[src/rtl/prng_pkg.sv]
// Shared constants and Galois step helper for the LFSR random-number source.
package prng_pkg;

  localparam int unsigned MAX_WIDTH = 64;

  localparam logic [0:0] ST_WARM = 1'b0;
  localparam logic [0:0] ST_RUN  = 1'b1;

  // Maximal-length feedback masks, zero-extended to MAX_WIDTH
  localparam logic [MAX_WIDTH-1:0] TAPS_W8  = 64'h0000_0000_0000_00B8;
  localparam logic [MAX_WIDTH-1:0] TAPS_W16 = 64'h0000_0000_0000_B400;
  localparam logic [MAX_WIDTH-1:0] TAPS_W32 = 64'h0000_0000_8020_0003;
  localparam logic [MAX_WIDTH-1:0] TAPS_W64 = 64'hD800_0000_0000_0000;

  function automatic logic [MAX_WIDTH-1:0] default_taps(input int unsigned width);
    case (width)
      8:       return TAPS_W8;
      16:      return TAPS_W16;
      64:      return TAPS_W64;
      default: return TAPS_W32;
    endcase
  endfunction

  // One Galois shift; callers keep bits above their width at zero
  function automatic logic [MAX_WIDTH-1:0] galois_step(input logic [MAX_WIDTH-1:0] s,
                                                       input logic [MAX_WIDTH-1:0] taps);
    return s[0] ? ((s >> 1) ^ taps) : (s >> 1);
  endfunction

endpackage

[src/rtl/prng_step.sv]
// Combinational STEPS-deep unrolled Galois LFSR advance.
module prng_step
  import prng_pkg::*;
#(
  parameter int unsigned          WIDTH = 32,
  parameter logic [MAX_WIDTH-1:0] TAPS  = TAPS_W32,
  parameter int unsigned          STEPS = 1
) (
  input  logic [WIDTH-1:0] state_i,
  output logic [WIDTH-1:0] state_c
);

  localparam logic [WIDTH-1:0]     TAPS_W   = TAPS[WIDTH-1:0];
  localparam logic [MAX_WIDTH-1:0] TAPS_EXT = MAX_WIDTH'(TAPS_W);

  logic [MAX_WIDTH-1:0] acc;

  always_comb begin
    acc = MAX_WIDTH'(state_i);
    for (int unsigned i = 0; i < STEPS; i++) begin
      acc = galois_step(acc, TAPS_EXT);
    end
    state_c = acc[WIDTH-1:0];
  end

endmodule

[src/rtl/prng_lfsr_gen.sv]
// Galois-LFSR random word source with warm-up discard, reseed, lockup repair
// and a valid/ready output register.
module prng_lfsr_gen
  import prng_pkg::*;
#(
  parameter int unsigned          WIDTH    = 32,
  parameter logic [MAX_WIDTH-1:0] TAPS     = default_taps(32),
  parameter logic [MAX_WIDTH-1:0] INIT     = 64'h0000_0000_AB31_2DEF,
  parameter int unsigned          STEPS    = 1,
  parameter int unsigned          WARMUP   = 6,
  parameter bit                   FREE_RUN = 1'b1
) (
  input  logic             clk,
  input  logic             rst_n,
  input  logic             enable,
  input  logic             seed_load,
  input  logic [WIDTH-1:0] seed_in,
  output logic [WIDTH-1:0] num,
  output logic             num_valid,
  input  logic             num_ready,
  output logic             busy,
  output logic             lockup_err
);

  localparam int unsigned      CNT_W    = 8;
  localparam logic [WIDTH-1:0] TAPS_W   = TAPS[WIDTH-1:0];
  localparam logic [WIDTH-1:0] INIT_W   = INIT[WIDTH-1:0];
  localparam logic [CNT_W-1:0] WARMUP_C = CNT_W'(WARMUP);
  localparam logic [0:0]       ST_START = (WARMUP == 0) ? ST_RUN : ST_WARM;
  localparam logic             BUSY_START = (WARMUP != 0);

  if (WIDTH < 8 || WIDTH > 64) begin : g_bad_width
    $error("prng_lfsr_gen: WIDTH must be 8..64");
  end
  if (STEPS < 1 || STEPS > WIDTH) begin : g_bad_steps
    $error("prng_lfsr_gen: STEPS must be 1..WIDTH");
  end
  if (WARMUP > 255) begin : g_bad_warmup
    $error("prng_lfsr_gen: WARMUP must be 0..255");
  end
  if (TAPS_W[WIDTH-1] == 1'b0) begin : g_bad_taps
    $error("prng_lfsr_gen: TAPS[WIDTH-1] must be 1");
  end
  if (INIT_W == '0) begin : g_bad_init
    $error("prng_lfsr_gen: INIT must be nonzero");
  end

  logic [0:0]       state_q, state_d;
  logic [CNT_W-1:0] cnt_q, cnt_d;
  logic [WIDTH-1:0] lfsr_q, lfsr_d;
  logic [WIDTH-1:0] num_q, num_d;
  logic             num_valid_q, num_valid_d;
  logic             busy_q, busy_d;
  logic             lockup_err_q, lockup_err_d;

  logic [WIDTH-1:0] step_c;
  logic [WIDTH-1:0] seed_mix_c;
  logic             take_c;
  logic             slot_c;

  prng_step #(
    .WIDTH (WIDTH),
    .TAPS  (TAPS),
    .STEPS (STEPS)
  ) u_step (
    .state_i (lfsr_q),
    .state_c (step_c)
  );

  // Next-state: reseed beats everything, then warm-up, lockup repair, output slot
  always_comb begin
    state_d      = state_q;
    cnt_d        = cnt_q;
    lfsr_d       = lfsr_q;
    num_d        = num_q;
    num_valid_d  = num_valid_q;
    busy_d       = busy_q;
    lockup_err_d = 1'b0;
    take_c       = num_valid_q & num_ready;
    slot_c       = ~num_valid_q | take_c;
    seed_mix_c   = seed_in ^ INIT_W;

    if (seed_load) begin
      lfsr_d      = (seed_mix_c == '0) ? INIT_W : seed_mix_c;
      num_valid_d = 1'b0;
      state_d     = ST_START;
      cnt_d       = WARMUP_C;
      busy_d      = BUSY_START;
    end else if (state_q == ST_WARM) begin
      lfsr_d = step_c;
      cnt_d  = cnt_q - CNT_W'(1);
      if (cnt_q == CNT_W'(1)) begin
        state_d = ST_RUN;
        busy_d  = 1'b0;
      end
    end else if (lfsr_q == '0) begin
      // Zero is absorbing for a Galois LFSR; restart from INIT and flag it
      lfsr_d       = INIT_W;
      lockup_err_d = 1'b1;
      if (take_c) begin
        num_valid_d = 1'b0;
      end
    end else if (slot_c && enable) begin
      num_d       = lfsr_q;
      num_valid_d = 1'b1;
      lfsr_d      = step_c;
    end else if (slot_c) begin
      if (take_c) begin
        num_valid_d = 1'b0;
      end
    end else if (FREE_RUN && enable) begin
      lfsr_d = step_c;
    end
  end

  always_ff @(posedge clk or negedge rst_n) begin
    if (!rst_n) begin
      state_q      <= ST_START;
      cnt_q        <= WARMUP_C;
      lfsr_q       <= INIT_W;
      num_q        <= '0;
      num_valid_q  <= 1'b0;
      busy_q       <= BUSY_START;
      lockup_err_q <= 1'b0;
    end else begin
      state_q      <= state_d;
      cnt_q        <= cnt_d;
      lfsr_q       <= lfsr_d;
      num_q        <= num_d;
      num_valid_q  <= num_valid_d;
      busy_q       <= busy_d;
      lockup_err_q <= lockup_err_d;
    end
  end

  assign num        = num_q;
  assign num_valid  = num_valid_q;
  assign busy       = busy_q;
  assign lockup_err = lockup_err_q;

endmodule
[config.mk]
export PLATFORM = asap7
export DESIGN_NAME = prng_lfsr_gen
export DESIGN_NICKNAME = d
export VERILOG_FILES = /design/src/rtl/prng_pkg.sv /design/src/rtl/prng_step.sv /design/src/rtl/prng_lfsr_gen.sv
export SDC_FILE = /design/constraint.sdc
export NUM_CORES = 1
export LEC_CHECK = 0
export BUFFER_PORTS_ARGS = -buffer_cell BUFx2_ASAP7_75t_R
export CAP_MARGIN = 25
export CORE_MARGIN = 1.2
export CORE_UTILIZATION = 50
export CORNER = WC
export DETAILED_ROUTE_END_ITERATION = 8
export GPL_ROUTABILITY_DRIVEN = 0
export PLACE_DENSITY = 0.73
export SLEW_MARGIN = 20
export SYNTH_ARGS = -nofsm -noshare
export SYNTH_HDL_FRONTEND = slang
export SYNTH_SLANG_ARGS = --single-unit
[constraint.sdc]
# times in ps, capacitances in fF
create_clock -name clk -period 580 [get_ports clk]
set_input_delay 116 -clock clk [delete_from_list [all_inputs] [get_ports clk]]
set_output_delay 116 -clock clk [all_outputs]
set_load 2 [all_outputs]
-- Word level (Yosys, flattened, before mapping)
Index checks and enable logic that the tools add are counted.
- register bits after elaboration: 76
- bits of input ports: 37
- logic and storage cells: 54
- $add $sub $neg: 1
- eq/ne operators: 4
- muxes and demuxes: 25
- bitwise gates (word level): 7
- reduce and logical (&&, ||, !) cells: 10
- operators with widths (operator ; count):
    two-way mux 32 bit ; 8
    logical NOT 32 bit ; 2
    inverter 19 bit ; 1
    two-way mux 8 bit ; 2
    two-way mux 1 bit ; 15
    inequality test 5 x 3 -> 1 bit, second input constant ; 2
    == test 8 x 1 -> 1 bit, second input constant ; 1
    subtractor 8 x 1 -> 8 bit, second input constant ; 1
    AND reduction 2 bit ; 3
    inverter 3 -> 4 bit ; 1
    AND reduction 4 bit ; 1
    nonzero test 2 bit ; 2
    nonzero test 4 bit ; 1
    inverter 1 bit ; 3
    inequality test 2 bit, second input constant ; 1
    bitwise AND 1 bit ; 1
    logical AND 1 bit ; 1
    bitwise OR 1 bit ; 1

-- Depth between registers and ports, before layout
Gate-level depths: netlist of run 1.
- depth after elaboration: 8
- depth in mapped cells: 8

-- By module
Synthesis of run 1 repeated with hierarchy kept, for this count alone.
- cells, all modules: 430
- area, all modules: 60.186 um^2
- by module, submodules not included (module ; instances ; cells an instance ; area each (um^2) ; seq. area each (um^2)):
    prng_lfsr_gen ; 1 ; 398 ; 57.547 ; 28.810
    prng_step ; 1 ; 32 ; 2.639 ; 0.000

-- Worst setup path after synthesis of run 1
Ideal clock, no wire load.
- path type: input-to-reg
- start: in seed_in[17]
- end: reg lfsr_q[10]
- arrival: 436.5 ps
- slack: 103.2 ps
- cell stages on the path: 7
- cells stage by stage: OR4x1 -> OR5x1 -> OR3x1 -> OR2x2 -> BUFx3 -> AO22x1 -> AOI22x1
- cells in the longest elaborated chain, start to end: 3
- RTL lines (what ; line ; RTL):
    start: declaration ; prng_lfsr_gen.sv:17 ; input logic [WIDTH-1:0] seed_in,
    logical NOT 32 bit ; prng_lfsr_gen.sv:84 ; lfsr_d = (seed_mix_c == '0) ? INIT_W : seed_mix_c;
    two-way mux 32 bit ; prng_lfsr_gen.sv:84 ;
    two-way mux 32 bit ; prng_lfsr_gen.sv:83 ; if (seed_load) begin
    end signal: assignment ; prng_lfsr_gen.sv:128 ; lfsr_q <= lfsr_d;
    end: declaration ; prng_lfsr_gen.sv:50 ; logic [WIDTH-1:0] lfsr_q, lfsr_d;
No other way between the ends.
A chain may end at the register's enable or synchronous reset.

-- Worst setup path in the final report of run 1
- start: reg lfsr_q[31]
- end: reg num_q[21], in the netlist num[21]
- cells in the longest elaborated chain, start to end: 3
- RTL lines (what ; line ; RTL):
    logical NOT 32 bit ; prng_lfsr_gen.sv:96 ; end else if (lfsr_q == '0) begin
    inverter 1 bit (no line) ; n/a ;
    AND reduction 4 bit (no line) ; n/a ;
    end signal: assignment ; prng_lfsr_gen.sv:129 ; num_q <= num_d;
    end: declaration ; prng_lfsr_gen.sv:51 ; logic [WIDTH-1:0] num_q, num_d;
No other way between the ends.

==> results of run 1 <==
[cell usage in the layout (no fill, tap or decap), types with 6 or more instances in the layout]
cell type and count:
OR2x2 6, AOI22x1 18, BUFx2 90, AO22x1 17, BUFx4 10, OA211x2 14, AND2x2 23, AND4x1 9
NAND2x1 48, AOI21x1 15, AND5x1 6, DFFASRHQNx1 76, INVx1 47, TIEHIx1 76, OA21x2 38
[worst max-delay path, stage by stage (launching register included)]
cell and delay [ps]:
DFFASRHQNx1 120, AND4x1 58, AND5x1 62, AND4x1 90, NOR3x2 44, BUFx5 66
NAND2x1 28, OA21x2 36
[synthesized netlist by cell type (all sizes together)]
| cell type | instances |
|---|---|
| OR3 | 3 |
| OR4 | 3 |
| NOR3 | 1 |
| DFFASRHQN | 76 |
| AND4 | 9 |
| OA211 | 14 |
| NOR2 | 5 |
| AND3 | 5 |
| INV | 47 |
| OAI21 | 2 |
| OA21 | 38 |
| OR2 | 6 |
| AND2 | 23 |
| NAND2 | 49 |
| AOI22 | 18 |
| TIEHI | 1 |
| XOR2 | 1 |
| AO22 | 17 |
| AO21 | 2 |
| BUF | 23 |
| OAI22 | 1 |
| AND5 | 6 |
| AO221 | 1 |
| AOI21 | 15 |
| OR5 | 1 |
| XNOR2 | 5 |
[flip-flops by register name (all words and copies together), names as in the netlist]
signal and cells:
busy 1, cnt_q 8, lfsr_q 32, lockup_err 1
num 32, num_valid 1, state_q 1
[metal layers]
layer | up-vias | routed length [µm] | global-route usage, %
M7 | - | 0 | 0
M6 | 0 | 0 | 0
M5 | 0 | 44 | 2.796
M4 | 48 | 132 | 3.044
M3 | 281 | 571 | 16.68
M2 | 2264 | 428 | 20.12
M1 | 1491 | - | -
[metrics by stage]
step                      hold WS, ps  worst slack, ps  instances  area [µm²]
after floorplan                 73.16            103.2        447       60.38
after global placement          84.38            50.28        592       67.32
after detailed placement        83.55            46.32        592       67.32
after CTS                       42.08            40.91        608       68.95
after global routing            40.26            21.73        608       68.95
final                           44.42            37.91        608       68.95
[logic make-up (layout without fill, tap and decap cells)]
group	after synthesis	in the layout	share of synthesized area [%]
AOI/OAI and AO/OA	108	108	22.45
xor gates and xnor gates	6	6	1.685
buffers and inverters	70	153	7.201
DFF	76	76	50.46
other	1	76	0.07661
and+or+nand+nor	111	111	18.13
[power by group through the flow]
stage	Sequential (mW)	Clock [mW]	Combinational, mW
2_1_floorplan	0.150	0	0.0677
3_3_place_gp	0.151	0	0.101
3_5_place_dp	0.151	0	0.102
4_1_cts	0.148	0.0767	0.103
5_1_grt	0.149	0.0810	0.107
6_report	0.148	0.0759	0.101
[cell type report]
| cell class | instances | share of cell area, % |
|---|---|---|
| timing repair buffer | 90 | 9.748 |
| tap | 78 | 3.299 |
| sequential | 76 | 41.78 |
| tie | 76 | 4.821 |
| clock inverter | 1 | 0.1057 |
| clock buffer | 15 | 2.263 |
| inverter | 47 | 2.982 |
| multi-input combinational | 225 | 35.00 |
[path summary, 6_finish.rpt]
kind                            startpoint  slack, ps  depth (start not counted)         to
worst min register to register        busy         85                          1       busy
worst min-delay path             seed_load         44                          2  num_valid
max in group asynchronous            rst_n        352                          2    num[26]
worst max register to register  lfsr_q[31]         38                          7    num[21]
worst max-delay path            lfsr_q[31]         38                          7    num[21]
min in group asynchronous            rst_n         68                          1    num[29]
==> impl_metrics.env, run 1 <==
export IMPL_cap_violations=0
export IMPL_cts_root_buf="BUFx4"
export IMPL_grt_pass1_wl_um=1867
export IMPL_initial_core_util_pct=50.97
export IMPL_end_kind="flop"
export IMPL_yosys_warnings=1
export IMPL_fill_cells=606
export IMPL_yosysSeqAreaShare_pct=50.46
export IMPL_syn2layout_area_growth_pct=20.76
export IMPL_ys_types=30
export IMPL_multiInputGateArea_um2=24.13
export IMPL_seqCellArea_um2=28.81
export IMPL_netlist_area_leader_share_pct=50.46
export IMPL_vias_per_cell=6.717
export IMPL_via_count=4084
export IMPL_holdCritPathClass="input pin to flop"
export IMPL_p_leak_nw=599.6
export IMPL_firstDrtPassIters=3
export IMPL_clkSinkCount=76
export IMPL_cts_buffer_depth=2
export IMPL_p_seq_share_pct=45.6
export IMPL_drc_errors=0
export IMPL_synthTopCellsByArea="DFFASRHQNx1 (50%), NAND2x1 (7.4%), OA21x2 (6.8%)"
export IMPL_cts_resized=0
export IMPL_clkPwrFrac_pct=23.3
export IMPL_grt_max_degree=59
export IMPL_cts_buffers=9
export IMPL_cts_tree="built"
export IMPL_syn_area_per_cell_um2=0.1535
export IMPL_synth_area_leader_cell="DFFASRHQNx1"
export IMPL_grt_pass1_vias=3811
export IMPL_syn_inst=372
export IMPL_cts_setup_buffers=0
export IMPL_coreArea_um2=112.0
export IMPL_combinationalPowerShare_pct=31.1
export IMPL_min_period_over_period_pct=93.46
export IMPL_cp_data_arrival_time_ps=606
export IMPL_drive_above_1_share_pct=36.79
export IMPL_num_rows=39
export IMPL_drtIter0Drc=186
export IMPL_fin_skew_ps=6.178
export IMPL_rsz0062_at_grt="false"
export IMPL_num_io_pins=72
export IMPL_total_power_uw=325.4
export IMPL_power_density_nw_per_um2=4719
export IMPL_dieArea_um2=171.2
export IMPL_cts_hold_buf=0
export IMPL_maxSlewHeadroom_pct=25.67
export IMPL_p_switching_uw=101.8
export IMPL_path_clk_slew_ps=34
export IMPL_setup_violations=0
export IMPL_ant_nets=0
export IMPL_postLayoutCoreUtil_pct=61.55
export IMPL_syn_area_um2=57.10
export IMPL_die_w_um=13.09
export IMPL_crit_required_ps=644
export IMPL_nNetsFinal=562
export IMPL_place_hpwl_um=860.4
export IMPL_max_freq_mhz=1845
export IMPL_hold_viol_final=0
export IMPL_gr_total_overflow=0
export IMPL_internal_power_uw=223.0
export IMPL_cts_max_level=3
export IMPL_status="finished clean"
export IMPL_startpoint_type="flop"
export IMPL_tightest_slew_ps=237.9
export IMPL_track_usage_pct=8.648
export IMPL_wl_um=1176
export IMPL_clk_latency_ps=92
export IMPL_p_sw_share_pct=31.29
export IMPL_setup_tns_final_ps=0
export IMPL_die_y_um=13.09
export IMPL_portBuffers=71
export IMPL_fin_crit_ps=542.1
export IMPL_avgRoutedWirePerCell_um=1.934
export IMPL_ir_drop_uv=2346
export IMPL_crit_type="flop to flop"
export IMPL_drv_slew=0
export IMPL_n_antenna_cell=0
export IMPL_ys_ff_latch=76
export IMPL_cp_max_fo=28
Note: power is estimated with default switching activity, not from simulation.
==> inputs of run 2 (changes only) <==
- RECOVER_POWER: unset -> 100
==> impl_metrics.env, run 2 (same netlist as run 1, synthesis figures left out) <==
export IMPL_crit_cells=7
export IMPL_setup_violations=0
export IMPL_min_period_over_period_pct=93.46
export IMPL_layout_commonest_cell="BUFx2"
export IMPL_p_leak_nw=598.9
export IMPL_vias_per_cell=6.717
export IMPL_clk_latency_ps=92
export IMPL_drive_above_1_share_pct=36.79
export IMPL_tightest_slew_ps=446.3
export IMPL_hold_viol_final=0
export IMPL_gr_total_overflow=0
export IMPL_portBuffers=71
export IMPL_max_freq_mhz=1845
export IMPL_rsz0062_at_grt="false"
export IMPL_path_clk_slew_ps=34
export IMPL_maxSlewHeadroom_pct=-39.46
export IMPL_cp_data_arrival_time_ps=606
export IMPL_num_io_pins=72
export IMPL_cp_max_fo=28
export IMPL_grt_max_degree=59
export IMPL_setup_tns_final_ps=0
export IMPL_drc_errors=0
export IMPL_n_antenna_cell=0
export IMPL_cts_buffer_depth=2
export IMPL_total_power_uw=325.4
export IMPL_firstDrtPassIters=3
export IMPL_slowest_stage="DFFASRHQNx1"
export IMPL_cts_resized=0
export IMPL_dieArea_um2=171.2
export IMPL_holdCritPathClass="input pin to flop"
export IMPL_slowest_delay_ps=120
export IMPL_wl_um=1176
export IMPL_cap_violations=0
export IMPL_cts_root_buf="BUFx4"
export IMPL_status="complete, but fails checks"
export IMPL_die_y_um=13.09
export IMPL_grt_pass1_vias=3811
export IMPL_crit_top_cell="AND4x1"
export IMPL_cts_tree="built"
export IMPL_avgRoutedWirePerCell_um=1.934
export IMPL_via_count=4084
export IMPL_worst_r2r_cell_count=7
export IMPL_final_cell_mix="BUFx2 (91), DFFASRHQNx1 (76), TIEHIx1 (76), NAND2x1 (48), INVx1 (47)"
export IMPL_fin_skew_ps=6.178
export IMPL_ant_nets=0
export IMPL_crit_required_ps=644
export IMPL_die_w_um=13.09
export IMPL_path_buf_inv=1
export IMPL_coreArea_um2=112.0
export IMPL_cp_top_family="simple AND/OR/NAND/NOR gates"
export IMPL_top_layer_used="M5"
export IMPL_grt_pass1_wl_um=1867
export IMPL_crit_type="flop to flop"
export IMPL_cts_buffers=9
export IMPL_fin_crit_ps=542.1
export IMPL_drtIter0Drc=186
export IMPL_place_hpwl_um=860.4
export IMPL_wl_m3_um=571
export IMPL_routedLengthm2_um=428
export IMPL_path_cells="AND4x1 > AND5x1 > AND4x1 > NOR3x2 > BUFx5 > NAND2x1 > OA21x2"
export IMPL_nNetsFinal=562
export IMPL_track_usage_pct=8.648
export IMPL_cts_hold_buf=0
export IMPL_cts_max_level=3
export IMPL_clkSinkCount=76
export IMPL_syn2layout_area_growth_pct=20.71
export IMPL_initial_core_util_pct=50.97
export IMPL_startpoint_type="flop"
export IMPL_num_rows=39
export IMPL_hold_depth=2
export IMPL_violations="slew limit"
export IMPL_end_kind="flop"
export IMPL_cts_setup_buffers=0
export IMPL_drv_slew=59
export IMPL_power_density_nw_per_um2=4722
export IMPL_wl_m4_um=132
export IMPL_ir_drop_uv=2346
[run 2: metrics by stage]
step | utilization, % | area [µm²] | hold WS [ps] | cells | worst slack, ps
global placement | 60.09 | 67.32 | 84.38 | 592 | 50.28
global route | 61.53 | 68.92 | 40.26 | 608 | 21.73
floorplan | - | 60.38 | 73.16 | 447 | 103.2
CTS | 61.55 | 68.95 | 42.08 | 608 | 40.91
finish | 61.53 | 68.92 | 44.42 | 608 | 37.91
detailed placement | 60.09 | 67.32 | 83.55 | 592 | 46.32
[run 2: worst paths after layout]
check | startpoint | endpoint | slack, ps
max in group asynchronous | rst_n | num[26] | 246
min in group asynchronous | rst_n | num[29] | 121
worst min register to register | busy | busy | 85
worst max register to register | lfsr_q[31] | num[21] | 38
worst min-delay path | seed_load | num_valid | 44
worst max-delay path | lfsr_q[31] | num[21] | 38
[run 2: report_power, final]
group	leakage [nW]	switching, mW	internal (mW)
combinational	393	0.0494	0.0515
sequential	180	0.0132	0.135
clock	26.3	0.0392	0.0366
[run 2: final cells by class]
| class | instances | area, µm² |
|---|---|---|
| clock buffer | 15 | 1.560 |
| clock inverter | 1 | 0.07290 |
| fill | 606 | 43.10 |
| inverter | 47 | 2.056 |
| multi-input combinational | 225 | 24.13 |
| sequential | 76 | 28.81 |
| tap | 78 | 2.274 |
| tie | 76 | 3.324 |
| timing repair buffer | 90 | 6.692 |
[run 2: routing by layer]
metal	vias up	global-route usage [%]
M7	-	0
M6	0	0
M5	0	2.796
M4	48	3.044
M3	281	16.68
M2	2264	20.12
M1	1491	-
==> inputs of run 3 (changes only) <==
- REMOVE_ABC_BUFFERS: unset -> 1
==> impl_metrics.env, run 3 (same netlist as run 1, synthesis figures left out) <==
export IMPL_status="finished clean"
export IMPL_drive_above_1_share_pct=37.03
export IMPL_cts_setup_buffers=0
export IMPL_path_clk_slew_ps=34
export IMPL_setup_ws_ps=37.95
export IMPL_clkPwrFrac_pct=25.6
export IMPL_cp_max_fo=24
export IMPL_cts_tree="built"
export IMPL_cp_data_arrival_time_ps=605
export IMPL_p_switching_uw=101.3
export IMPL_maxSlewHeadroom_pct=36.97
export IMPL_clkSinkCount=76
export IMPL_cts_resized=0
export IMPL_rsz0062_at_grt="false"
export IMPL_cts_hold_buf=0
export IMPL_num_rows=39
export IMPL_combinationalPowerShare_pct=30.5
export IMPL_grt_pass1_vias=3912
export IMPL_vias_per_cell=6.728
export IMPL_pre_cts_ws_ps=50.83
export IMPL_path_cells="AND4x1 > AND5x1 > AND4x1 > NOR3x2 > BUFx3 > NAND2x1 > OA21x2"
export IMPL_track_usage_pct=8.881
export IMPL_dieArea_um2=171.2
export IMPL_place_hpwl_um=885.2
export IMPL_internal_power_uw=233.6
export IMPL_die_y_um=13.09
export IMPL_tightest_slew_ps=201.7
export IMPL_ant_nets=0
export IMPL_p_seq_share_pct=43.9
export IMPL_gr_total_overflow=0
export IMPL_via_count=4104
export IMPL_coreArea_um2=112.0
export IMPL_initial_core_util_pct=50.97
export IMPL_final_cell_mix="BUFx2 (91), DFFASRHQNx1 (76), TIEHIx1 (76), NAND2x1 (48), INVx1 (47)"
export IMPL_n_antenna_cell=0
export IMPL_setup_violations=0
export IMPL_drc_errors=0
export IMPL_portBuffers=71
export IMPL_grt_max_degree=61
export IMPL_num_io_pins=72
export IMPL_cts_buffer_depth=2
export IMPL_cts_buffers=9
export IMPL_clk_latency_ps=91
export IMPL_avgRoutedWirePerCell_um=1.956
export IMPL_slowest_stage="DFFASRHQNx1"
export IMPL_max_freq_mhz=1845
export IMPL_postLayoutCoreUtil_pct=61.93
export IMPL_crit_top_cell="AND4x1"
export IMPL_min_period_over_period_pct=93.46
export IMPL_layout_commonest_cell="BUFx2"
export IMPL_post_place_cells=593
export IMPL_hold_viol_final=0
export IMPL_setup_tns_final_ps=0
export IMPL_drtIter0Drc=119
export IMPL_seqCellArea_um2=28.81
export IMPL_fin_skew_ps=5.963
export IMPL_fin_crit_ps=542.1
export IMPL_startpoint_type="flop"
export IMPL_power_density_nw_per_um2=4837
export IMPL_crit_required_ps=643
export IMPL_ir_drop_uv=2629
export IMPL_firstDrtPassIters=4
export IMPL_drv_slew=0
export IMPL_wl_um=1193
export IMPL_layout_cells_non_filler=610
export IMPL_die_w_um=13.09
export IMPL_cap_violations=0
export IMPL_syn2layout_area_growth_pct=21.50
export IMPL_p_sw_share_pct=30.19
export IMPL_cts_max_level=3
export IMPL_fill_cells=623
export IMPL_slowest_delay_ps=112
export IMPL_holdCritPathClass="input pin to asynchronous set/reset pin"
export IMPL_multiInputGateArea_um2=24.13
export IMPL_cts_root_buf="BUFx4"
export IMPL_nNetsFinal=565
export IMPL_crit_type="flop to flop"
export IMPL_end_kind="flop"
export IMPL_p_leak_nw=605.5
export IMPL_grt_pass1_wl_um=1914
[run 3: cell types whose count changed in the layout (fill, tap and decap cells not counted), sizes merged]
cell,previous run,this run
INV,48,47
BUF,105,108
[run 3: area by class of cell]
type	instances	share of cell area (%)
clock buffers	15	2.732
inverters	47	2.963
multi-input cells	225	34.78
flip-flops and latches	76	41.53
well taps	78	3.279
tie cells	76	4.792
repair buffers	93	9.920
[run 3: layer usage]
layer	global-route usage [%]	wire length, µm	vias up
M7	0	0	-
M6	0	0	0
M5	4.060	70	0
M4	2.360	112	65
M3	18.01	594	270
M2	19.22	416	2273
M1	-	-	1496
[run 3: stage by stage]
| stage | power (mW) | hold WS, ps | cell area [µm²] |
|---|---|---|---|
| 3_3_place_gp | 0.2521 | 85.73 | 67.37 |
| 3_5_place_dp | 0.2533 | 84.75 | 67.37 |
| 5_1_grt | 0.3485 | 30.72 | 69.37 |
| 2_1_floorplan | 0.2155 | 73.16 | 58.32 |
| 6_report | 0.3356 | 34.46 | 69.37 |
| 4_1_cts | 0.3377 | 74.18 | 69.27 |
[run 3: path summary, 6_finish.rpt]
check	to	cells after the start	slack, ps	from
max	num[11]	7	38	lfsr_q[10]
min	num[20]	1	34	rst_n
max reg2reg	num[11]	7	38	lfsr_q[10]
min reg2reg	busy	1	88	busy
max in group asynchronous	lfsr_q[3]	2	318	rst_n
min in group clk	lfsr_q[12]	4	83	seed_in[12]
[run 3: power by group through the flow]
stage	registers [mW]	clock network (mW)	logic, mW
2_1_floorplan	0.150	0	0.0652
3_3_place_gp	0.150	0	0.102
3_5_place_dp	0.150	0	0.103
4_1_cts	0.147	0.0866	0.104
5_1_grt	0.149	0.0907	0.109
6_report	0.147	0.0858	0.102
[run 3: worst max-delay path, delay by kind of cell, from the launching register on]
family          cells  cell delay, ps
compound gates      1              36
simple gates        5             288
buf+inv             1              66
flops               1             112
